**src/rtl/simd_warp_issuer_pkg.sv**
```systemverilog
// -----------------------------------------------------------------------------
// simd_warp_issuer_pkg
// Shared configuration for the warp-interleaved SIMD instruction issuer:
// default sizing constants and the issuer FSM state encoding.
// -----------------------------------------------------------------------------
package simd_warp_issuer_pkg;

    localparam int DEF_N_INST       = 16;  // instruction slots
    localparam int DEF_MAX_WARP     = 8;   // warps per block
    localparam int DEF_MAX_PENDING  = 8;   // global outstanding-instruction limit
    localparam int DEF_WARP_PENDING = 4;   // per-warp outstanding limit

    typedef enum logic [1:0] {
        ST_IDLE  = 2'd0,  // waiting for a job
        ST_ISSUE = 2'd1,  // walking the PC x warp loop
        ST_DRAIN = 2'd2,  // last job issued, waiting for all commits
        ST_FIN   = 2'd3   // block complete, holding fin_rdy
    } issue_state_e;

endpackage

```
**src/rtl/simd_warp_credit.sv**
```systemverilog
// -----------------------------------------------------------------------------
// simd_warp_credit
// Outstanding-instruction bookkeeping: one saturating up/down counter per warp
// plus one global counter. An issue increments, a commit decrements; both on
// the same counter in one cycle leave it unchanged. A commit against an empty
// counter leaves it at zero.
//
// Ports:
//   clk, rst_n        clock, asynchronous active-low reset
//   inc, inc_wid      one instruction issued on warp inc_wid
//   dec, dec_wid      one instruction retired on warp dec_wid
//   g_full, g_empty   global counter at MAX_PENDING / at zero
//   w_full[w]         warp w counter at WARP_PENDING
// -----------------------------------------------------------------------------
module simd_warp_credit #(
    parameter int MAX_WARP     = 8,
    parameter int MAX_PENDING  = 8,
    parameter int WARP_PENDING = 4,
    parameter int WID_BW       = $clog2(MAX_WARP)
) (
    input  logic                clk,
    input  logic                rst_n,
    input  logic                inc,
    input  logic [WID_BW-1:0]   inc_wid,
    input  logic                dec,
    input  logic [WID_BW-1:0]   dec_wid,
    output logic                g_full,
    output logic                g_empty,
    output logic [MAX_WARP-1:0] w_full
);

    localparam int G_BW = $clog2(MAX_PENDING + 1);
    localparam int W_BW = $clog2(WARP_PENDING + 1);

    logic [G_BW-1:0]     gcnt, gcnt_nxt;
    logic [W_BW-1:0]     wcnt     [MAX_WARP];
    logic [W_BW-1:0]     wcnt_nxt [MAX_WARP];
    logic [MAX_WARP-1:0] w_inc, w_dec;

    always_comb begin
        // NOTE: every variable gets its default before any condition, so no path leaves one unassigned and no latch is inferred.
        gcnt_nxt = gcnt;
        if (inc && !dec)
            gcnt_nxt = gcnt + G_BW'(1);
        else if (dec && !inc && gcnt != '0)
            gcnt_nxt = gcnt - G_BW'(1);

        for (int w = 0; w < MAX_WARP; w++) begin
            w_inc[w]    = inc && (inc_wid == WID_BW'(w));
            w_dec[w]    = dec && (dec_wid == WID_BW'(w));
            wcnt_nxt[w] = wcnt[w];
            if (w_inc[w] && !w_dec[w])
                wcnt_nxt[w] = wcnt[w] + W_BW'(1);
            else if (w_dec[w] && !w_inc[w] && wcnt[w] != '0)
                wcnt_nxt[w] = wcnt[w] - W_BW'(1);
        end
    end

    always_ff @(posedge clk or negedge rst_n) begin
        if (!rst_n) begin
            gcnt <= '0;
            // NOTE: this small array is live credit state, not a data RAM, so every entry is cleared on reset.
            for (int w = 0; w < MAX_WARP; w++)
                wcnt[w] <= '0;
        end else begin
            // NOTE: state registers use non-blocking assignment so all counters update together from pre-edge values.
            gcnt <= gcnt_nxt;
            for (int w = 0; w < MAX_WARP; w++)
                wcnt[w] <= wcnt_nxt[w];
        end
    end

    assign g_full  = (gcnt == G_BW'(MAX_PENDING));
    assign g_empty = (gcnt == '0);

    always_comb begin
        for (int w = 0; w < MAX_WARP; w++)
            w_full[w] = (wcnt[w] == W_BW'(WARP_PENDING));
    end

`ifndef SYNTHESIS
    // A retire with nothing outstanding means upstream lost track of credits.
    always @(posedge clk) begin
        if (rst_n) begin
            assert (!(dec && !inc && gcnt == '0));
            assert (!(dec && !(inc && inc_wid == dec_wid) && wcnt[dec_wid] == '0));
        end
    end
`endif

endmodule

```
**src/rtl/simd_warp_issuer.sv**
```systemverilog
// -----------------------------------------------------------------------------
// simd_warp_issuer
// Accepts one job (PC range + active-warp count) per handshake and issues its
// instructions warp-interleaved (PC outer loop, warp inner loop) to the SIMD
// ALU, under a global and a per-warp outstanding limit. After the last job of
// a block it waits for every commit before raising fin_rdy.
//
// Ports:
//   i_clk, i_rst                      clock, asynchronous active-low reset
//   job_rdy/job_ack                   job handshake (job_ack combinational)
//   i_pc_beg, i_pc_end                PC range [beg, end)
//   i_nwarp, i_islast, i_drain        warp count, last-job flag, drain-first mode
//   inst_rdy/inst_ack                 instruction handshake
//   o_pc, o_warpid, o_islast          issued instruction
//   inst_commit_dval, i_commit_warpid retire notification
//   fin_rdy/fin_ack                   block-complete handshake
//   o_busy                            activity or outstanding instructions
// -----------------------------------------------------------------------------
module simd_warp_issuer
    import simd_warp_issuer_pkg::*;
#(
    parameter int N_INST       = DEF_N_INST,
    parameter int MAX_WARP     = DEF_MAX_WARP,
    parameter int MAX_PENDING  = DEF_MAX_PENDING,
    parameter int WARP_PENDING = DEF_WARP_PENDING,
    parameter int INST_BW      = $clog2(N_INST + 1),
    parameter int WID_BW       = $clog2(MAX_WARP),
    parameter int NW_BW        = $clog2(MAX_WARP + 1)
) (
    input  logic               i_clk,
    input  logic               i_rst,
    input  logic               job_rdy,
    output logic               job_ack,
    input  logic [INST_BW-1:0] i_pc_beg,
    input  logic [INST_BW-1:0] i_pc_end,
    input  logic [NW_BW-1:0]   i_nwarp,
    input  logic               i_islast,
    input  logic               i_drain,
    output logic               inst_rdy,
    input  logic               inst_ack,
    output logic [INST_BW-1:0] o_pc,
    output logic [WID_BW-1:0]  o_warpid,
    output logic               o_islast,
    input  logic               inst_commit_dval,
    input  logic [WID_BW-1:0]  i_commit_warpid,
    output logic               fin_rdy,
    input  logic               fin_ack,
    output logic               o_busy
);

    issue_state_e        state, state_nxt;
    logic [INST_BW-1:0]  pc, pc_last;
    logic [WID_BW-1:0]   wid, wid_last;
    logic                islast_r;
    logic                g_full, g_empty;
    logic [MAX_WARP-1:0] w_full;
    logic                job_empty, at_last, fire;

    assign job_empty = (i_pc_beg >= i_pc_end) || (i_nwarp == '0);
    assign at_last   = (pc == pc_last) && (wid == wid_last);
    assign fire      = inst_rdy && inst_ack;

    simd_warp_credit #(
        .MAX_WARP     (MAX_WARP),
        .MAX_PENDING  (MAX_PENDING),
        .WARP_PENDING (WARP_PENDING),
        .WID_BW       (WID_BW)
    ) u_credit (
        .clk     (i_clk),
        .rst_n   (i_rst),
        .inc     (fire),
        .inc_wid (wid),
        .dec     (inst_commit_dval),
        .dec_wid (i_commit_warpid),
        .g_full  (g_full),
        .g_empty (g_empty),
        .w_full  (w_full)
    );

    always_ff @(posedge i_clk or negedge i_rst) begin
        if (!i_rst) state <= ST_IDLE;
        else        state <= state_nxt;
    end

    always_comb begin
        state_nxt = state;
        case (state)
            ST_IDLE:  if (job_ack)
                          state_nxt = job_empty ? (i_islast ? ST_DRAIN : ST_IDLE) : ST_ISSUE;
            ST_ISSUE: if (fire && at_last)
                          state_nxt = islast_r ? ST_DRAIN : ST_IDLE;
            ST_DRAIN: if (g_empty) state_nxt = ST_FIN;
            ST_FIN:   if (fin_ack) state_nxt = ST_IDLE;
            default:  state_nxt = ST_IDLE;
        endcase
    end

    always_comb begin
        job_ack  = 1'b0;
        inst_rdy = 1'b0;
        fin_rdy  = 1'b0;
        case (state)
            // Drain mode holds the job until every earlier instruction retired.
            ST_IDLE:  job_ack  = job_rdy && !(i_drain && !g_empty);
            ST_ISSUE: inst_rdy = !(g_full || w_full[wid]);
            ST_FIN:   fin_rdy  = 1'b1;
            default:  ;
        endcase
    end

    // Loop registers. The final (pc, wid) pair is held rather than advanced so
    // pc never runs past pc_end-1.
    always_ff @(posedge i_clk or negedge i_rst) begin
        if (!i_rst) begin
            pc       <= '0;
            pc_last  <= '0;
            wid      <= '0;
            wid_last <= '0;
            islast_r <= 1'b0;
        end else if (job_ack) begin
            islast_r <= i_islast;
            if (!job_empty) begin
                pc       <= i_pc_beg;
                pc_last  <= i_pc_end - INST_BW'(1);
                wid      <= '0;
                wid_last <= WID_BW'(i_nwarp - NW_BW'(1));
            end
        end else if (fire && !at_last) begin
            if (wid == wid_last) begin
                wid <= '0;
                pc  <= pc + INST_BW'(1);
            end else begin
                wid <= wid + WID_BW'(1);
            end
        end
    end

    assign o_pc     = pc;
    assign o_warpid = wid;
    assign o_islast = (state == ST_ISSUE) && islast_r && at_last;
    assign o_busy   = (state != ST_IDLE) || !g_empty;

endmodule
```
**config.mk**
```make
export PLATFORM = asap7
export DESIGN_NAME = simd_warp_issuer
export DESIGN_NICKNAME = d
export VERILOG_FILES = /design/src/rtl/simd_warp_issuer_pkg.sv /design/src/rtl/simd_warp_credit.sv /design/src/rtl/simd_warp_issuer.sv
export SDC_FILE = /design/constraint.sdc
export NUM_CORES = 1
export LEC_CHECK = 0
export BUFFER_PORTS_ARGS = -buffer_cell BUFx2_ASAP7_75t_R
export CAP_MARGIN = 20
export CELL_PAD_IN_SITES_DETAIL_PLACEMENT = 1
export CELL_PAD_IN_SITES_GLOBAL_PLACEMENT = 1
export CORE_MARGIN = 1.2
export CORE_UTILIZATION = 44
export CORNER = TC
export DETAILED_ROUTE_END_ITERATION = 8
export GPL_ROUTABILITY_DRIVEN = 1
export GPL_TIMING_DRIVEN = 0
export MAX_ROUTING_LAYER = M5
export PLACE_DENSITY = 0.84
export SLEW_MARGIN = 10
export SYNTH_ARGS = -nofsm -noshare
export SYNTH_HDL_FRONTEND = slang
export SYNTH_SLANG_ARGS = --single-unit
```
**constraint.sdc**
```tcl
# times in ps, capacitances in fF
create_clock -name i_clk -period 400 [get_ports i_clk]
set_clock_uncertainty 15 [all_clocks]
set_input_delay 80 -clock i_clk [delete_from_list [all_inputs] [get_ports i_clk]]
set_output_delay 80 -clock i_clk [all_outputs]
set_load 0.5 [all_outputs]
```
**asap7_excerpts/config.mk**
```make
# Excerpt of asap7/config.mk
# A value set with ?= is a default, which the design's own settings replace.
export DONT_USE_CELLS          = *x1p*_ASAP7* *xp*_ASAP7*
export DONT_USE_CELLS          += SDF* ICG*
export PLACE_DENSITY ?= 0.60
export MIN_ROUTING_LAYER       ?= M2
export MIN_CLK_ROUTING_LAYER   ?= M4
export MAX_ROUTING_LAYER       ?= M7
```
**asap7_excerpts/tech.lef**
```lef
# Excerpt of asap7/lef/asap7_tech_1x_201209.lef
LAYER M1
  TYPE ROUTING ;
  DIRECTION VERTICAL ;
  PITCH 0.036 ;
  WIDTH 0.018 ;
END M1
LAYER M2
  TYPE ROUTING ;
  DIRECTION HORIZONTAL ;
  WIDTH 0.018 ;
  PITCH 0.045 0.036 ;
END M2
LAYER M3
  TYPE ROUTING ;
  DIRECTION VERTICAL ;
  PITCH 0.036 ;
  WIDTH 0.018 ;
END M3
LAYER M4
  TYPE ROUTING ;
  DIRECTION HORIZONTAL ;
  PITCH 0.048 ;
  WIDTH 0.024 ;
END M4
LAYER M5
  TYPE ROUTING ;
  DIRECTION VERTICAL ;
  PITCH 0.048 ;
  WIDTH 0.024 ;
END M5
LAYER M6
  TYPE ROUTING ;
  DIRECTION HORIZONTAL ;
  PITCH 0.064 ;
  WIDTH 0.032 ;
END M6
LAYER M7
  TYPE ROUTING ;
  DIRECTION VERTICAL ;
  PITCH 0.064 ;
  WIDTH 0.032 ;
  TYPE ROUTING ;
  DIRECTION VERTICAL ;
END M7
# Excerpt of asap7/lef/asap7sc7p5t_28_R_1x_220121a.lef
SITE asap7sc7p5t
  CLASS CORE ;
  SIZE 0.054 BY 0.270 ;
END asap7sc7p5t
```
**asap7_excerpts/setRC.tcl**
```tcl
# Excerpt of asap7/setRC.tcl
# Resistance in kohm and capacitance in fF, per um of wire. Final timing uses extracted values instead.
set_layer_rc -layer M2 -resistance 4.62311E-02 -capacitance 1.84542E-01
set_layer_rc -layer M3 -resistance 3.63251E-02 -capacitance 1.53955E-01
set_layer_rc -layer M4 -resistance 2.03083E-02 -capacitance 1.89434E-01
set_layer_rc -layer M5 -resistance 1.93005E-02 -capacitance 1.71593E-01
set_layer_rc -layer M6 -resistance 1.18619E-02 -capacitance 1.76146E-01
set_layer_rc -layer M7 -resistance 1.25311E-02 -capacitance 1.47030E-01
set_wire_rc -signal -resistance 3.23151E-02 -capacitance 1.73323E-01
set_wire_rc -clock -resistance 5.13971E-02 -capacitance 1.44549E-01
```
**asap7_excerpts/cells.lib**
```liberty
/* An excerpt, not the whole library; the values are those that the flow read. Cells: for some kinds
   of gate, the type with the most total area after synthesis of the first run. It also covers part
   of the worst setup path after synthesis of the first run. Some of that path's arcs have their
   delay table, in full. Of an arc's conditions, only those that set its delay on the path are kept.
   Further tables are examples, with their first few index points only. All files have the units and
   conditions of the first. Everything else is left out. */
/* asap7/lib/NLDM/asap7sc7p5t_AO_RVT_TT_nldm_211120.lib.gz */
library (asap7sc7p5t_AO_RVT_TT_nldm_211120) {
  delay_model : table_lookup;
  capacitive_load_unit (1,ff);
  leakage_power_unit : "1pW";
  time_unit : "1ps";
  voltage_unit : "1V";
  nom_temperature : 25;
  nom_voltage : 0.7;
  operating_conditions (PVT_0P7V_25C) {
    process : 1;
    temperature : 25;
    voltage : 0.7;
  }
  cell (AO21x1_ASAP7_75t_R) {
    area : 0.08748;
    leakage_power () {
      value : 121.333;
    }
    pin (Y) {
      direction : output;
      function : "(A1 * A2) + (B)";
    }
    pin (A1) {
      direction : input;
      capacitance : 0.556025;
      rise_capacitance : 0.556025;
      fall_capacitance : 0.547479;
    }
    pin (A2) {
      direction : input;
      capacitance : 0.57002;
      rise_capacitance : 0.57002;
      fall_capacitance : 0.56961;
    }
    pin (B) {
      direction : input;
      capacitance : 0.570737;
      rise_capacitance : 0.56451;
      fall_capacitance : 0.570737;
    }
  }
}
/* asap7/lib/NLDM/asap7sc7p5t_INVBUF_RVT_TT_nldm_220122.lib.gz */
library (asap7sc7p5t_INVBUF_RVT_TT_nldm_211120) {
  lu_table_template (delay_template_7x7_x1) {
    variable_1 : input_net_transition;
    variable_2 : total_output_net_capacitance;
  }
  power_lut_template (power_template_7x7_x1) {
    variable_1 : input_transition_time;
    variable_2 : total_output_net_capacitance;
  }
  cell (BUFx6f_ASAP7_75t_R) {
    area : 0.1458;
    pin (Y) {
      direction : output;
      function : "A";
      timing () {
        related_pin : "A";
        timing_sense : positive_unate;
        timing_type : combinational;
        cell_fall (delay_template_7x7_x1) {
          index_1 ("5, 10, 20, 40, 80, 160, 320");
          index_2 ("2.88, 5.76, 11.52, 23.04, 46.08, 92.16, 184.32");
          values ( \
            "15.8558, 18.1043, 21.8641, 28.5753, 41.4033, 66.7055, 117.228", \
            "17.6858, 19.9362, 23.7036, 30.4251, 43.2495, 68.5685, 119.083", \
            "21.2604, 23.4789, 27.2467, 33.9522, 46.7578, 72.028, 122.543", \
            "27.2737, 29.6023, 33.501, 40.2615, 53.0502, 78.4474, 128.971", \
            "35.5785, 38.1133, 42.1747, 49.1103, 61.9839, 87.2891, 137.748", \
            "46.8189, 49.6562, 54.0969, 61.3466, 74.2953, 99.6163, 150.213", \
            "62.2754, 65.5446, 70.569, 78.3292, 91.6669, 116.761, 167" \
          );
        }
      }
    }
    pin (A) {
      direction : input;
      capacitance : 1.20287;
      rise_capacitance : 1.20169;
      fall_capacitance : 1.20287;
    }
  }
  cell (INVx1_ASAP7_75t_R) {
    area : 0.04374;
    leakage_power () {
      value : 51.1588;
    }
    pin (Y) {
      direction : output;
      function : "!A";
      internal_power () {
        related_pin : "A";
        rise_power (power_template_7x7_x1) {
          index_1 ("5, 10, 20");
          index_2 ("0.72, 1.44");
          values ( \
            "0.121576, 0.124757", \
            "0.116237, 0.119238", \
            "0.114365, 0.116262" \
          );
        }
      }
    }
    pin (A) {
      direction : input;
      capacitance : 0.619928;
      rise_capacitance : 0.619928;
      fall_capacitance : 0.619647;
    }
  }
}
/* asap7/lib/NLDM/asap7sc7p5t_OA_RVT_TT_nldm_211120.lib.gz */
library (asap7sc7p5t_OA_RVT_TT_nldm_211120) {
  lu_table_template (delay_template_7x7_x1) {
    variable_1 : input_net_transition;
    variable_2 : total_output_net_capacitance;
  }
  cell (OAI22x1_ASAP7_75t_R) {
    area : 0.1458;
    pin (Y) {
      direction : output;
      function : "(!A1 * !A2) + (!B1 * !B2)";
      timing () {
        related_pin : "A2";
        timing_sense : negative_unate;
        timing_type : combinational;
        when : "(!A1 * B1 * !B2)";
        cell_rise (delay_template_7x7_x1) {
          index_1 ("5, 10, 20, 40, 80, 160, 320");
          index_2 ("0.72, 1.44, 2.88, 5.76, 11.52, 23.04, 46.08");
          values ( \
            "10.2263, 13.2355, 19.0674, 30.4729, 52.9156, 97.4285, 186.353", \
            "11.6709, 14.6971, 20.5406, 32.1454, 54.4691, 98.9706, 187.913", \
            "14.684, 17.8365, 23.6511, 35.2029, 57.7229, 102.177, 191.094", \
            "18.8401, 23.1228, 30.1927, 41.9827, 64.3393, 108.841, 198.088", \
            "24.7827, 30.311, 39.7109, 54.4313, 77.873, 122.408, 210.752", \
            "32.9309, 40.2357, 52.7189, 72.231, 102.752, 149.717, 238.187", \
            "44.7438, 54.3122, 70.1344, 96.0408, 136.29, 198.766, 294.329" \
          );
        }
      }
    }
    pin (A1) {
      direction : input;
      capacitance : 1.07027;
      rise_capacitance : 1.05422;
      fall_capacitance : 1.07027;
    }
    pin (A2) {
      direction : input;
      capacitance : 1.2082;
      rise_capacitance : 1.2082;
      fall_capacitance : 1.20629;
    }
    pin (B1) {
      direction : input;
      capacitance : 0.978748;
      rise_capacitance : 0.977069;
      fall_capacitance : 0.978748;
    }
    pin (B2) {
      direction : input;
      capacitance : 1.12179;
      rise_capacitance : 1.12179;
      fall_capacitance : 1.1063;
    }
  }
}
/* asap7/lib/NLDM/asap7sc7p5t_SEQ_RVT_TT_nldm_220123.lib */
library (asap7sc7p5t_SEQ_RVT_TT_nldm_220123) {
  power_lut_template (passive_power_template_7x1) {
    variable_1 : input_transition_time;
  }
  cell (DFFASRHQNx1_ASAP7_75t_R) {
    area : 0.37908;
    leakage_power () {
      value : 288.555;
    }
    pin (QN) {
      direction : output;
      function : "IQN";
    }
    pin (CLK) {
      direction : input;
      capacitance : 0.462899;
      rise_capacitance : 0.462899;
      fall_capacitance : 0.461096;
      internal_power () {
        when : "(!D * !RESETN * !SETN * !QN)";
        rise_power (passive_power_template_7x1) {
          index_1 ("5, 10");
          values ( \
            "0.267014, 0.264108" \
          );
        }
      }
    }
    pin (D) {
      direction : input;
      capacitance : 0.561679;
      rise_capacitance : 0.561679;
      fall_capacitance : 0.558755;
    }
    pin (RESETN) {
      direction : input;
      capacitance : 0.73979;
      rise_capacitance : 0.73979;
      fall_capacitance : 0.737324;
    }
    pin (SETN) {
      direction : input;
      capacitance : 1.07945;
      rise_capacitance : 1.07724;
      fall_capacitance : 1.07945;
    }
    ff (IQN,IQNN) {
      clear : "!SETN";
      clocked_on : "CLK";
      next_state : "!D";
      preset : "!RESETN";
    }
  }
}
/* asap7/lib/NLDM/asap7sc7p5t_SIMPLE_RVT_TT_nldm_211120.lib.gz */
library (asap7sc7p5t_SIMPLE_RVT_TT_nldm_211120) {
  lu_table_template (delay_template_7x7_x1) {
    variable_1 : input_net_transition;
    variable_2 : total_output_net_capacitance;
  }
  cell (NAND2x1_ASAP7_75t_R) {
    area : 0.08748;
    leakage_power () {
      value : 91.2355;
    }
    pin (Y) {
      direction : output;
      function : "(!A) + (!B)";
    }
    pin (A) {
      direction : input;
      capacitance : 0.990183;
      rise_capacitance : 0.990183;
      fall_capacitance : 0.953971;
    }
    pin (B) {
      direction : input;
      capacitance : 0.990331;
      rise_capacitance : 0.988843;
      fall_capacitance : 0.990331;
    }
  }
  cell (OR4x1_ASAP7_75t_R) {
    area : 0.10206;
    pin (Y) {
      direction : output;
      function : "(A) + (B) + (C) + (D)";
      timing () {
        related_pin : "D";
        timing_sense : positive_unate;
        timing_type : combinational;
        cell_fall (delay_template_7x7_x1) {
          index_1 ("5, 10, 20, 40, 80, 160, 320");
          index_2 ("0.72, 1.44, 2.88, 5.76, 11.52, 23.04, 46.08");
          values ( \
            "36.674, 40.7448, 47.3437, 58.3922, 78.1093, 115.792, 190.54", \
            "37.6846, 41.7428, 48.3407, 59.393, 79.099, 116.809, 191.546", \
            "39.549, 43.6281, 50.2253, 61.2706, 80.98, 118.685, 193.412", \
            "42.9612, 47.0284, 53.5922, 64.6341, 84.3385, 122.039, 196.768", \
            "47.8582, 52.0525, 58.8766, 70.0989, 89.9795, 127.712, 202.461", \
            "54.7942, 59.236, 66.3184, 77.8726, 98.0583, 136.125, 210.858", \
            "65.7483, 70.5089, 78.165, 90.1969, 110.737, 148.931, 224.166" \
          );
        }
      }
    }
    pin (A) {
      direction : input;
      capacitance : 0.596175;
      rise_capacitance : 0.596175;
      fall_capacitance : 0.592498;
    }
    pin (B) {
      direction : input;
      capacitance : 0.551855;
      rise_capacitance : 0.541074;
      fall_capacitance : 0.551855;
    }
    pin (C) {
      direction : input;
      capacitance : 0.547777;
      rise_capacitance : 0.537029;
      fall_capacitance : 0.547777;
    }
    pin (D) {
      direction : input;
      capacitance : 0.567232;
      rise_capacitance : 0.554792;
      fall_capacitance : 0.567232;
    }
  }
}
```
After elaboration in Yosys (flattened, before gate mapping). Cells that the tools add are included. W data, S select, Z words.

Add/sub/neg operators: 22. Magnitude comparators: 2. Equal/unequal tests: 33. Muxes and demuxes: 39. Bitwise operators: 1. Reductions and logical operators: 106.

Operators with widths (number): $mux W3 (20); $logic_and A1 B1 Y1 (51); $eq A3 B3 Y1 const B (16); $add A3 B1 Y3 const B (9); $sub A3 B1 Y3 const B (9); $reduce_bool A2 Y1 (12); $reduce_bool A3 Y1 (8); $logic_not A1 Y1 (22); $mux W5 (4); $mux W2 (7); $eq A3 B2 Y1 const B (4); $ne A2 B2 Y1 const B (5); $logic_not A4 Y1 (2); $mux W4 (2); $pmux W2 S4 (1); $eq A3 B1 Y1 const B (2); $logic_not A3 Y1 (2); $add A5 B1 Y5 const B (1); $eq A5 B5 Y1 (1); $ge A5 B5 Y1 (1); $sub A5 B1 Y5 const B (1); $add A4 B1 Y4 const B (1); $eq A2 B2 Y1 const B (2); $eq A4 B4 Y1 const B (1); 13 further kinds (19).

Register bits after elaboration: 47. Input port bits: 25. Output and inout port bits: 13. Word-level logic and storage cells: 218.

Depth between registers and ports, before layout. Gate-level depths: netlist of the first run.

Depth after elaboration: 13. Gate-level depth with buffers: 11. Depth with buffers taken out: 9.

Modules after synthesis. Synthesis of the first run repeated with hierarchy kept, for this count alone.

Cell total of the unflattened synthesis: 421. Area total of the unflattened synthesis: 53.873 µm².

Modules (own cells, without submodules): simd_warp_credit (times used 1, cells an instance 245, area an instance 31.566 µm², seq. area each 10.614 µm²); simd_warp_issuer (times used 1, cells an instance 176, area an instance 22.307 µm², seq. area each 7.203 µm²).

Least setup slack after synthesis of the first run. No wires, ideal clock.

Kind: flip-flop to flip-flop. Start: register wid[1], in the netlist o_warpid[1]. End: register u_credit.gcnt[2]. Library setup time: 18.9 ps. Arrival: 375.9 ps. Data required time: 366.1 ps. Setup slack: -9.8 ps. Cell stages (with the launch flop): 12. Path buffers: 2. Clock period less this slack: 409.8 ps. Cells stage by stage: DFFASRHQNx1 > OR2x2 > BUFx6f > OR4x1 > AND5x2 > AO22x2 > BUFx6f > AND2x2 > FAx1 > NAND2x1 > OAI22x1 > XNOR2x2.

Longest elaborated chain between the ends: 10. Elaborated cells on any way between the ends: 12. Classes of those cells: mux (4); reduce/logical (8).

RTL lines: start, declared (line simd_warp_issuer.sv:53) `logic [WID_BW-1:0] wid, wid_last;`; start signal, assigned (line simd_warp_issuer.sv:133) `wid <= wid + WID_BW'(1);`; $bmux W1 S3 (*) (line simd_warp_issuer.sv:105) `ST_ISSUE: inst_rdy = !(g_full || w_full[wid]);`; $mux W1 (not written as such) (*) (line simd_warp_issuer.sv:105); $logic_or A1 B1 Y1 (*) (line simd_warp_issuer.sv:105); $logic_not A1 Y1 (*) (line simd_warp_issuer.sv:105); $mux W1 (*) (line simd_warp_issuer.sv:102) `case (state)`; $logic_and A1 B1 Y1 (*) (line simd_warp_issuer.sv:61) `assign fire = inst_rdy && inst_ack;`; $logic_not A1 Y1 (line simd_warp_credit.sv:45) `else if (dec && !inc && gcnt != '0)`; $logic_and A1 B1 Y1 (2 in a row) (line simd_warp_credit.sv:45); $reduce_bool A2 Y1 (no line); end signal, assigned (line simd_warp_credit.sv:67) `gcnt <= gcnt_nxt;`; end, declared (line simd_warp_credit.sv:35) `logic [G_BW-1:0] gcnt, gcnt_nxt;`.

Mark *: on every way between the ends. The rest lies on a longest branch, timed or not. The select of a mux whose other input is x is not followed. A chain may end at the register's enable or synchronous reset.

Final worst setup path of the first run.
Start: register wid[0], in the netlist o_warpid[0]. End: register u_credit.gcnt[2].

Same word-level chain as after synthesis.

Cells and area after synthesis of the first run, for the excerpt's cell types.
Instances and area: DFFASRHQNx1 (number 47, area of all instances 17.817 µm²); INVx1 (number 56, area of all instances 2.449 µm²); AO21x1 (number 24, area of all instances 2.100 µm²); NAND2x1 (number 23, area of all instances 2.012 µm²); OR4x1 (number 15, area of all instances 1.531 µm²); BUFx6f (number 6, area of all instances 0.875 µm²); OAI22x1 (number 3, area of all instances 0.437 µm²); types not in the excerpt (44) (number 254, area of all instances 30.924 µm²); total (number 428, area of all instances 58.145 µm²).

Slew, load and delay along the worst setup path after synthesis of the first run. No wires, ideal clock.

Kind: flip-flop to flip-flop. Clock arrival at the launching flip-flop: 0.0 ps.

Arc by arc: DFFASRHQNx1 (timing arc CLK to QN, transitions rise to fall, slew at the input 0.0 ps, fanout 4, output load 3.90 fF, arc delay 70.3 ps, output arrival 70.3 ps); OR2x2 (timing arc B to Y, transitions fall to fall, slew at the input 44.7 ps, fanout 1, output load 1.20 fF, arc delay 33.7 ps, output arrival 103.9 ps); BUFx6f (timing arc A to Y, transitions fall to fall, slew at the input 11.5 ps, fanout 7, output load 4.90 fF, arc delay 19.8 ps, output arrival 123.7 ps); OR4x1 (timing arc D to Y, transitions fall to fall, slew at the input 10.3 ps, fanout 1, output load 0.90 fF, arc delay 38.7 ps, output arrival 162.4 ps); AND5x2 (timing arc E to Y, transitions fall to fall, slew at the input 15.4 ps, fanout 10, output load 6.41 fF, arc delay 40.9 ps, output arrival 203.4 ps); AO22x2 (timing arc B2 to Y, transitions fall to fall, slew at the input 27.2 ps, fanout 3, output load 2.15 fF, arc delay 33.7 ps, output arrival 237.1 ps); BUFx6f (timing arc A to Y, transitions fall to fall, slew at the input 14.1 ps, fanout 10, output load 6.97 fF, arc delay 22.2 ps, output arrival 259.3 ps); AND2x2 (timing arc B to Y, transitions fall to fall, slew at the input 12.7 ps, fanout 1, output load 1.83 fF, arc delay 22.5 ps, output arrival 281.8 ps); FAx1 (timing arc A to CON, transitions fall to rise, slew at the input 11.7 ps, fanout 2, output load 2.11 fF, arc delay 32.6 ps, output arrival 314.3 ps); NAND2x1 (timing arc B to Y, transitions rise to fall, slew at the input 62.1 ps, fanout 1, output load 1.21 fF, arc delay 17.8 ps, output arrival 332.2 ps); OAI22x1 (timing arc A2 to Y, transitions fall to rise, slew at the input 21.7 ps, fanout 1, output load 0.94 fF, arc delay 16.0 ps, output arrival 348.2 ps); XNOR2x2 (timing arc B to Y, transitions rise to rise, slew at the input 29.6 ps, fanout 1, output load 0.56 fF, arc delay 27.7 ps, output arrival 375.9 ps).

Arrival: 375.9 ps. Data required time: 366.1 ps. Setup slack: -9.8 ps.

==> results.tsv, run 1 <==
metric	value	unit
cts_tree	done	
num_vias	4678	
die_w	13.90	microns
grt_setup_unrepaired	true	
first_pass_iters	3	
place_congestion	0.6283	
critPathMaxFanout	10	
holdPathEnd	islast_r	
setup_viol	6	
grt_pass1_wl	2.166	mm
cts.htree.levels	2	
dp_hpwl	980.5	microns
cp_top_family	simple AND/OR/NAND/NOR gates	
drv_slew	0	
portBuffers	35	
design.core.area	129.8	sq um
crit_type	flip-flop to flip-flop	
start_util	44.79	%
rows	42	
hp-class	input port to flip-flop	
wl_per_cell	2.160	microns
avgSynthCellArea	0.1359	sq um
max_stage_delay	67	ps
startpoint_type	flip-flop	
die-area	193.1	sq um
viasPerCell	7.332	
root_buffer	BUFx4	
path_clk_slew	29	ps
ys_seq_elements	47	
fin_crit	423.6	ps
path_cells	BUFx3 -> INVx2 -> OR5x2 -> AND5x2 -> AO22x2 -> BUFx6f -> AND2x4 -> FAx1 -> NAND2x1 -> OAI22x1 -> XNOR2x2	
diodes	0	
path_buf_inv	3	
wirelength	1.378	mm
ant_nets	0	
grt_max_degree	48	
cellPowerDensity	10360	mW/mm^2
syn_area	58.15	sq um
finalNetCount	581	
ys.warnings.count	1	
yosysSeqAreaShare	30.64	%
synth_area_leaders	DFFASRHQNx1, INVx1, AO21x1	
track_usage	11.16	%
endpoint_kind	flip-flop	
hp-start	i_islast	
clockBufferDepth	2	
overflow	0	
p_leak	56.83	nW
fin_setup_tns	-90.79	ps
cts_sinks	47	
violations	setup timing	
synth_top_flop_cell	DFFASRHQNx1	
cts_made_buffers	5	
netlist_instances	428	
die_h	13.90	microns
holdPathStages	3	
slowest_stage	DFFASRHQNx1	
layout_setup_ws	-23.64	ps
ir_worst_vdd	2.611	mV
status	finished, violations left	
r2r-start	o_warpid[0]	
worst_pin_slew	216.0	ps
syn2layout_area_growth	20.11	%
max_freq	2360	MHz
synth_top_area_share	30.64	%
synth_top_area_cell	DFFASRHQNx1	
hold_viol	0	
reg2reg_setup_slack	-24	ps
drt-initial-drc-count	176	
grt_pass1_vias	4386	
max-slew-margin-rel	32.50	%
reg2reg_to	u_credit.gcnt[2]	
drive_gt1_share	36.64	%
max_cap_violations	0	
synth.distinct_cells	51	
final_util	53.80	%
async_flop_share	100.0	%
reg2reg_depth	11	
fin_crit_sh	105.9	%
clkLatencyLatePin	61	ps
io_pins	38	
route.detailed.drc	0	
cp_data_required_time	442	ps
arrival	465	ps
-- sequential cells by signal, summed over array words and instances (netlist names) --
signal,count
u_credit.wcnt,24
o_pc,5
pc_last,5
u_credit.gcnt,4
o_warpid,3
wid_last,3
state,2
islast_r,1
-- per-layer routing --
metal  track usage [%]  wire [microns]  up-vias
M5               1.902              32        0
M4               1.819              85       29
M6                   -               0        0
M3               18.60             733      223
M7                   -               0        -
M1                   -               -     1772
M2               19.02             527     2654
-- metrics by stage --
step                setup slack, ps  hold slack [ps]  cell area (sq um)  std cells  power, mW
floorplan                    0.9877            43.24              60.26        474     0.5290
global placement             -38.65            45.21              65.26        593     0.5757
detailed placement           -40.16            45.71              65.26        593     0.5840
CTS                          -34.36            36.18              68.32        623     0.7024
global route                 -32.62            34.10              69.84        638     0.7500
finish                       -23.64            37.92              69.84        638     0.7238
-- worst reg2reg max path, stage delays in order (launching register included) --
cell	delay, ps
DFFASRHQNx1	67
BUFx3	29
INVx2	19
OR5x2	60
AND5x2	40
AO22x2	35
BUFx6f	24
AND2x4	24
FAx1	33
NAND2x1	18
OAI22x1	18
XNOR2x2	40
-- layout by cell type (no fill, tap or decap), types with 10 or more instances in the layout --
master | Yosys | final
NAND2x1 | 23 | 21
BUFx3 | 4 | 43
TIEHIx1 | 1 | 47
AOI21x1 | 17 | 17
BUFx2 | 4 | 37
OA21x2 | 12 | 12
AO21x1 | 24 | 24
AND2x2 | 21 | 20
AND3x1 | 21 | 20
OAI21x1 | 11 | 11
DFFASRHQNx1 | 47 | 47
XOR2x2 | 11 | 11
INVx1 | 56 | 53
OR4x1 | 15 | 15
AND4x1 | 16 | 14
OR3x1 | 17 | 16
NOR2x1 | 10 | 10
-- cell families after synthesis --
| group | Yosys count | share of synthesized area [%] |
|---|---|---|
| simple gates | 153 | 26.10 |
| xor+xnor | 18 | 5.015 |
| compound gates | 130 | 29.39 |
| fa+ha+maj | 3 | 1.053 |
| buf+inv | 76 | 7.723 |
| flops | 47 | 30.64 |
| other cells | 1 | 0.07523 |
-- final cells by class --
class	instances	area, sq um
fill	911	59.98
multi-input combinational	304	36.11
clock inverter	1	0.08748
tap	84	2.449
buffer	14	1.545
sequential	47	17.82
timing repair buffer	75	6.197
inverter	59	2.712
tie	47	2.056
clock buffer	7	0.8602
-- synth_stat cells (2+ instances only) --
| master | n |
|---|---|
| AND2x2 | 21 |
| AO221x1 | 4 |
| NOR2x1 | 10 |
| BUFx6f | 6 |
| AOI211x1 | 9 |
| OA211x2 | 9 |
| OA21x2 | 12 |
| AOI21x1 | 17 |
| XOR2x2 | 11 |
| OR3x1 | 17 |
| BUFx2 | 4 |
| AO22x1 | 9 |
| INVx1 | 56 |
| OA22x2 | 2 |
| AND5x1 | 6 |
| INVx2 | 3 |
| AND4x2 | 4 |
| AND2x6 | 2 |
| AND3x1 | 21 |
| OR5x2 | 3 |
| AND5x2 | 2 |
| AOI22x1 | 3 |
| OR5x1 | 4 |
| XNOR2x2 | 5 |
| AO221x2 | 3 |
| DFFASRHQNx1 | 47 |
| AO32x1 | 7 |
| OA31x2 | 6 |
| AOI221x1 | 5 |
| OAI21x1 | 11 |
| BUFx4f | 2 |
| AO211x2 | 3 |
| OR2x2 | 5 |
| BUFx3 | 4 |
| OAI22x1 | 3 |
| AO21x1 | 24 |
| OR4x1 | 15 |
| NAND2x1 | 23 |
| AND4x1 | 16 |
| FAx1 | 3 |
-- what timing repair did --
action | in CTS | in global routing
pin swaps | 12 | 17
gates resized for setup | 12 | 7
setup buffers | 24 | 16
gates cloned | 0 | 0
setup endpoints to repair | 8 | 8
hold buffers | 0 | 0
-- worst max-delay path by stage --
stage,startpoint,endpoint,slack [ps],depth (start not counted)
final,o_warpid[0],u_credit.gcnt[2],-24,11
after global routing,u_credit.gcnt[1],inst_rdy,-33,7
after detailed placement,o_warpid[0],o_islast,-40,8
after global placement,o_warpid[0],o_islast,-39,8
after floorplan,o_warpid[0],u_credit.gcnt[2],1,11
after CTS,o_warpid[1],o_islast,-34,8
-- where the power goes --
group | switching, mW | internal, mW
Clock | 0.0489 | 0.0406
Sequential | 0.0557 | 0.188
Combinational | 0.198 | 0.192
Total | 0.303 | 0.421
Power figures use the tool's default switching activity.
==> inputs of run 2 (changes only) <==
--- a/config.mk
+++ b/config.mk
@@ -9,7 +9,6 @@
 export CAP_MARGIN = 20
 export CELL_PAD_IN_SITES_DETAIL_PLACEMENT = 1
 export CELL_PAD_IN_SITES_GLOBAL_PLACEMENT = 1
-export CORE_MARGIN = 1.2
 export CORE_UTILIZATION = 44
 export CORNER = TC
 export DETAILED_ROUTE_END_ITERATION = 8
==> run 2 against run 1 <==
- the flow still finishes with violations (setup timing)
- combinational power is 4% lower
- cell area down 1.3%
- register-to-register slack better by 9 ps
- die area shrank 5.7%
- first-iteration DRC count fell by 67%
- clock power up 2.2%
- via count shrank 1.1%
- final cell count decreased by 1.6%
==> results.tsv, run 2 (synthesis gave the netlist of run 1 again) <==
metric	value	unit
start_util	44.79	%
multi_input_area	36.06	sq um
cts_sinks	47	
place_inst	593	
top_register	u_credit.wcnt	
cts_made_buffers	5	
grt_max_degree	48	
r2r-start	o_warpid[0]	
max_freq	2345	MHz
die-area	182.1	sq um
fill_cells	919	
endpoint_kind	primary output	
arrival	331	ps
portBuffers	35	
grt_pass1_wl	2.188	mm
place_congestion	0.6268	
clockBufferDepth	2	
drv_slew	0	
drive_gt1_share	35.11	%
crit_start	o_warpid[0]	
first_pass_iters	3	
wl_per_cell	2.154	microns
rows	42	
io_pins	38	
route.detailed.drc	0	
overflow	0	
cellPowerDensity	10320	mW/mm^2
path_clk_slew	29	ps
seqCellArea	17.82	sq um
violations	setup timing	
drt-initial-drc-count	58	
num_vias	4627	
die_h	13.50	microns
worst_pin_slew	220.8	ps
max-slew-margin-rel	31.01	%
finalNetCount	571	
clkLatencyLatePin	63	ps
largest_register_ffs	24	
critPathMaxFanout	3	
layout_common_cells	INVx1, DFFASRHQNx1, TIEHIx1, BUFx2, BUFx3	
root_buffer	BUFx4	
reg2reg_to	u_credit.wcnt[20]	
cp_data_required_time	305	ps
ir_worst_vdd	2.566	mV
layout_setup_ws	-26.38	ps
cts_tree	done	
hold_viol	0	
startpoint_type	flip-flop	
wirelength	1.353	mm
hold_slack	38.10	ps
layout_commonest_cell	INVx1	
p_leak	55.37	nW
crit_type	flip-flop to primary output	
viasPerCell	7.368	
hp-start	i_islast	
hp-class	input port to flip-flop	
crit_end	o_islast	
design.core.area	129.8	sq um
setup_viol	5	
die_w	13.50	microns
track_usage	12.13	%
dp_hpwl	985.8	microns
grt_setup_unrepaired	true	
grt_pass1_vias	4417	
instances_no_fill	628	
status	finished, violations left	
fin_crit_sh	106.6	%
reg2reg_setup_slack	-14	ps
syn2layout_area_growth	18.56	%
diodes	0	
ant_nets	0	
fin_setup_tns	-88.58	ps
power	0.7115	mW
fin_crit	426.4	ps
max_cap_violations	0	
cts.htree.levels	2	
reg2reg_depth	12	
==> run 2: cell type report <==
cell class,instances,area share [%]
multi-input cells,304,52.31
flip-flops and latches,47,25.85
repair buffers,65,7.720
inverters,59,3.955
well taps,84,3.553
tie cells,47,2.982
plain buffers,14,2.242
clock buffers,7,1.290
clock inverters,1,0.1058
==> run 2: worst min path at each step <==
stage,to,slack (ps),depth (start not counted)
final,islast_r,38,3
after detailed placement,pc_last[1],45,1
after CTS,islast_r,37,3
after global placement,pc_last[1],45,1
after floorplan,pc_last[1],43,1
after global routing,islast_r,36,3
==> run 2: what timing repair did <==
| action | CTS | global route |
|---|---|---|
| setup buffers | 17 | 13 |
| endpoints found under the hold margin | 0 | 0 |
| hold buffers | 0 | 0 |
| pin swaps | 11 | 14 |
| gates resized for setup | 10 | 9 |
| gates cloned | 0 | 0 |
| endpoints found under the setup margin | 8 | 8 |
==> run 2: where the power goes <==
part           switching [mW]  internal (mW)
logic                   0.194          0.182
clock network          0.0490         0.0426
registers              0.0569          0.188
==> run 2: stage by stage <==
step | utilization (%) | area (sq um) | setup WS [ps]
6_report | 53.10 | 68.93 | -26.38
5_1_grt | 53.10 | 68.93 | -36.04
4_1_cts | 52.19 | 67.75 | -45.56
3_5_place_dp | 50.27 | 65.26 | -38.03
3_3_place_gp | 50.27 | 65.26 | -38.78
2_1_floorplan | - | 60.26 | 0.9877
==> run 2: layer usage <==
metal	GRT usage [%]	wire [microns]	share of wire (%)
M7	-	0	0
M6	-	0	0
M5	1.939	36	2.7
M4	2.142	89	6.6
M3	20.24	714	53
M2	20.67	512	38
==> run 2: critical path, stage by stage, from the launching register on <==
cell and delay (ps):
DFFASRHQNx1 71, BUFx6f 25, XOR2x2 25, OR3x2 38
OR4x1 47, OR4x1 37, INVx1 10, BUFx3 16
==> inputs of run 3 (changes only) <==
--- a/config.mk
+++ b/config.mk
@@ -9,13 +9,13 @@
 export CAP_MARGIN = 20
 export CELL_PAD_IN_SITES_DETAIL_PLACEMENT = 1
 export CELL_PAD_IN_SITES_GLOBAL_PLACEMENT = 1
-export CORE_UTILIZATION = 44
+export CORE_UTILIZATION = 30
 export CORNER = TC
 export DETAILED_ROUTE_END_ITERATION = 8
 export GPL_ROUTABILITY_DRIVEN = 1
 export GPL_TIMING_DRIVEN = 0
 export MAX_ROUTING_LAYER = M5
-export PLACE_DENSITY = 0.84
+export PLACE_DENSITY = 0.63
 export SLEW_MARGIN = 10
 export SYNTH_ARGS = -nofsm -noshare
 export SYNTH_HDL_FRONTEND = slang
==> run 3 against run 2 <==
- the flow still finishes with violations (setup timing)
- combinational power about the same
- global-route usage down 3.4 points
- clock power down 12%
- non-clock buffer count up 3
- register-to-register slack worse by 9 ps
- fmax up 0.60%
- sequential cell count unchanged
- critical endpoint is now inst_rdy
- sequential share of layout area down 0.28 points
- hold slack worse by 0.37 ps
- cell area up 1.1%
- utilization down 17 points
==> results.tsv, run 3 (synthesis gave the netlist of run 1 again) <==
metric	value	unit
cellPowerDensity	10040	mW/mm^2
largest_register_ffs	24	
placed_cell_area	65.79	sq um
rows	51	
status	finished, violations left	
max_stage_delay	70	ps
overflow	0	
layout_setup_ws	-23.82	ps
finalNetCount	574	
clockBufferDepth	2	
hp-class	input port to flip-flop	
syn2layout_area_growth	19.86	%
num_vias	4592	
power	0.6994	mW
die-area	253.5	sq um
cp_data_required_time	305	ps
top_register	u_credit.wcnt	
cts_made_buffers	5	
clkLatencyLatePin	63	ps
endpoint_kind	primary output	
place_inst	611	
p_leak	55.73	nW
path_cells	BUFx6f -> BUFx4f -> OR5x1 -> AND5x2 -> AND2x2 -> AO21x1 -> BUFx2	
layout_common_cells	INVx1, DFFASRHQNx1, TIEHIx1, BUFx2, BUFx3	
max_cap_violations	0	
path_buf_inv	3	
layout_commonest_cell	INVx1	
drive_gt1_share	35.65	%
worst_pin_slew	222.9	ps
diodes	0	
fin_crit_sh	106.0	%
fin_crit	423.8	ps
path_clk_slew	31	ps
max_freq	2359	MHz
start_util	30.43	%
arrival	329	ps
cts_tree	done	
place_congestion	0.6218	
wirelength	1.382	mm
startpoint_type	flip-flop	
track_usage	8.777	%
crit_start	o_warpid[1]	
setup_viol	5	
slowest_stage	DFFASRHQNx1	
grt_pass1_vias	4412	
cts.htree.levels	2	
design.core.area	191.1	sq um
die_h	15.92	microns
drt-initial-drc-count	87	
grt_pass1_wl	2.169	mm
fin_area	69.69	sq um
wl_per_cell	2.129	microns
dp_slack	-40.05	ps
hp-start	i_islast	
route.detailed.drc	0	
die_w	15.92	microns
r2r-start	o_warpid[1]	
max-slew-margin-rel	30.34	%
ant_nets	0	
drv_slew	0	
io_pins	38	
viasPerCell	7.076	
cp_top_family	simple AND/OR/NAND/NOR gates	
grt_max_degree	48	
instances_no_fill	649	
ir_worst_vdd	2.059	mV
dp_hpwl	1.020	mm
fin_setup_tns	-86.77	ps
crit_type	flip-flop to primary output	
hold_viol	0	
critPathMaxFanout	9	
first_pass_iters	3	
cts_hold_buf	0	
portBuffers	35	
cts_sinks	47	
root_buffer	BUFx4	
grt_setup_unrepaired	true	
violations	setup timing	
-- run 3: cell types whose count changed in the layout (fill, tap and decap cells not counted), sizes merged --
cell,change
INV,+1
BUF,+2
-- run 3: final timing paths --
path	end	slack, ps	depth (start not counted)
worst max-delay path	inst_rdy	-24	7
worst min-delay path	islast_r	38	3
worst max register to register	u_credit.gcnt[2]	-24	12
worst min register to register	pc_last[1]	44	1
max in group asynchronous	o_pc[4]	282	1
min in group asynchronous	u_credit.wcnt[23]	45	1
-- run 3: per-layer routing --
layer	global-route usage (%)	vias up	wire length [microns]	share of wire (%)
M7	-	-	0	0
M6	-	0	0	0
M5	1.573	0	28	2.0
M4	1.404	20	70	5.1
M3	13.86	173	685	50
M2	15.87	2641	597	43
M1	-	1758	-	-
-- run 3: worst min-delay path, cell delays in order --
cell and delay (ps):
BUFx2 16, AND2x2 19, AO21x1 18
-- run 3: timing repair --
| action | 4_1_cts | 5_1_grt |
|---|---|---|
| setup buffers | 21 | 12 |
| gates resized for setup | 13 | 7 |
| setup endpoints to repair | 8 | 9 |
| gates cloned | 0 | 0 |
| pin swaps | 11 | 10 |
-- run 3: metrics by stage --
step / util, % / hold slack, ps
2_1_floorplan: - / 43.24
3_3_place_gp: 34.42 / 45.49
3_5_place_dp: 34.42 / 46.03
4_1_cts: 35.90 / 35.51
5_1_grt: 36.47 / 34.04
6_report: 36.47 / 37.72
-- run 3: layout make-up --
class	instances	area [sq um]
well taps	102	2.974
repair buffers	68	5.657
flip-flops and latches	47	17.82
clock inverters	2	0.2041
clock buffers	6	0.5832
inverters	59	2.741
multi-input cells	304	36.11
fillers	1144	121.4
tie cells	47	2.056
plain buffers	14	1.545
-- run 3: power breakdown --
part           switching [mW]  leakage, nW  internal (mW)
clock                  0.0519        0.921         0.0285
sequential             0.0551         7.94          0.188
combinational           0.193         46.9          0.183
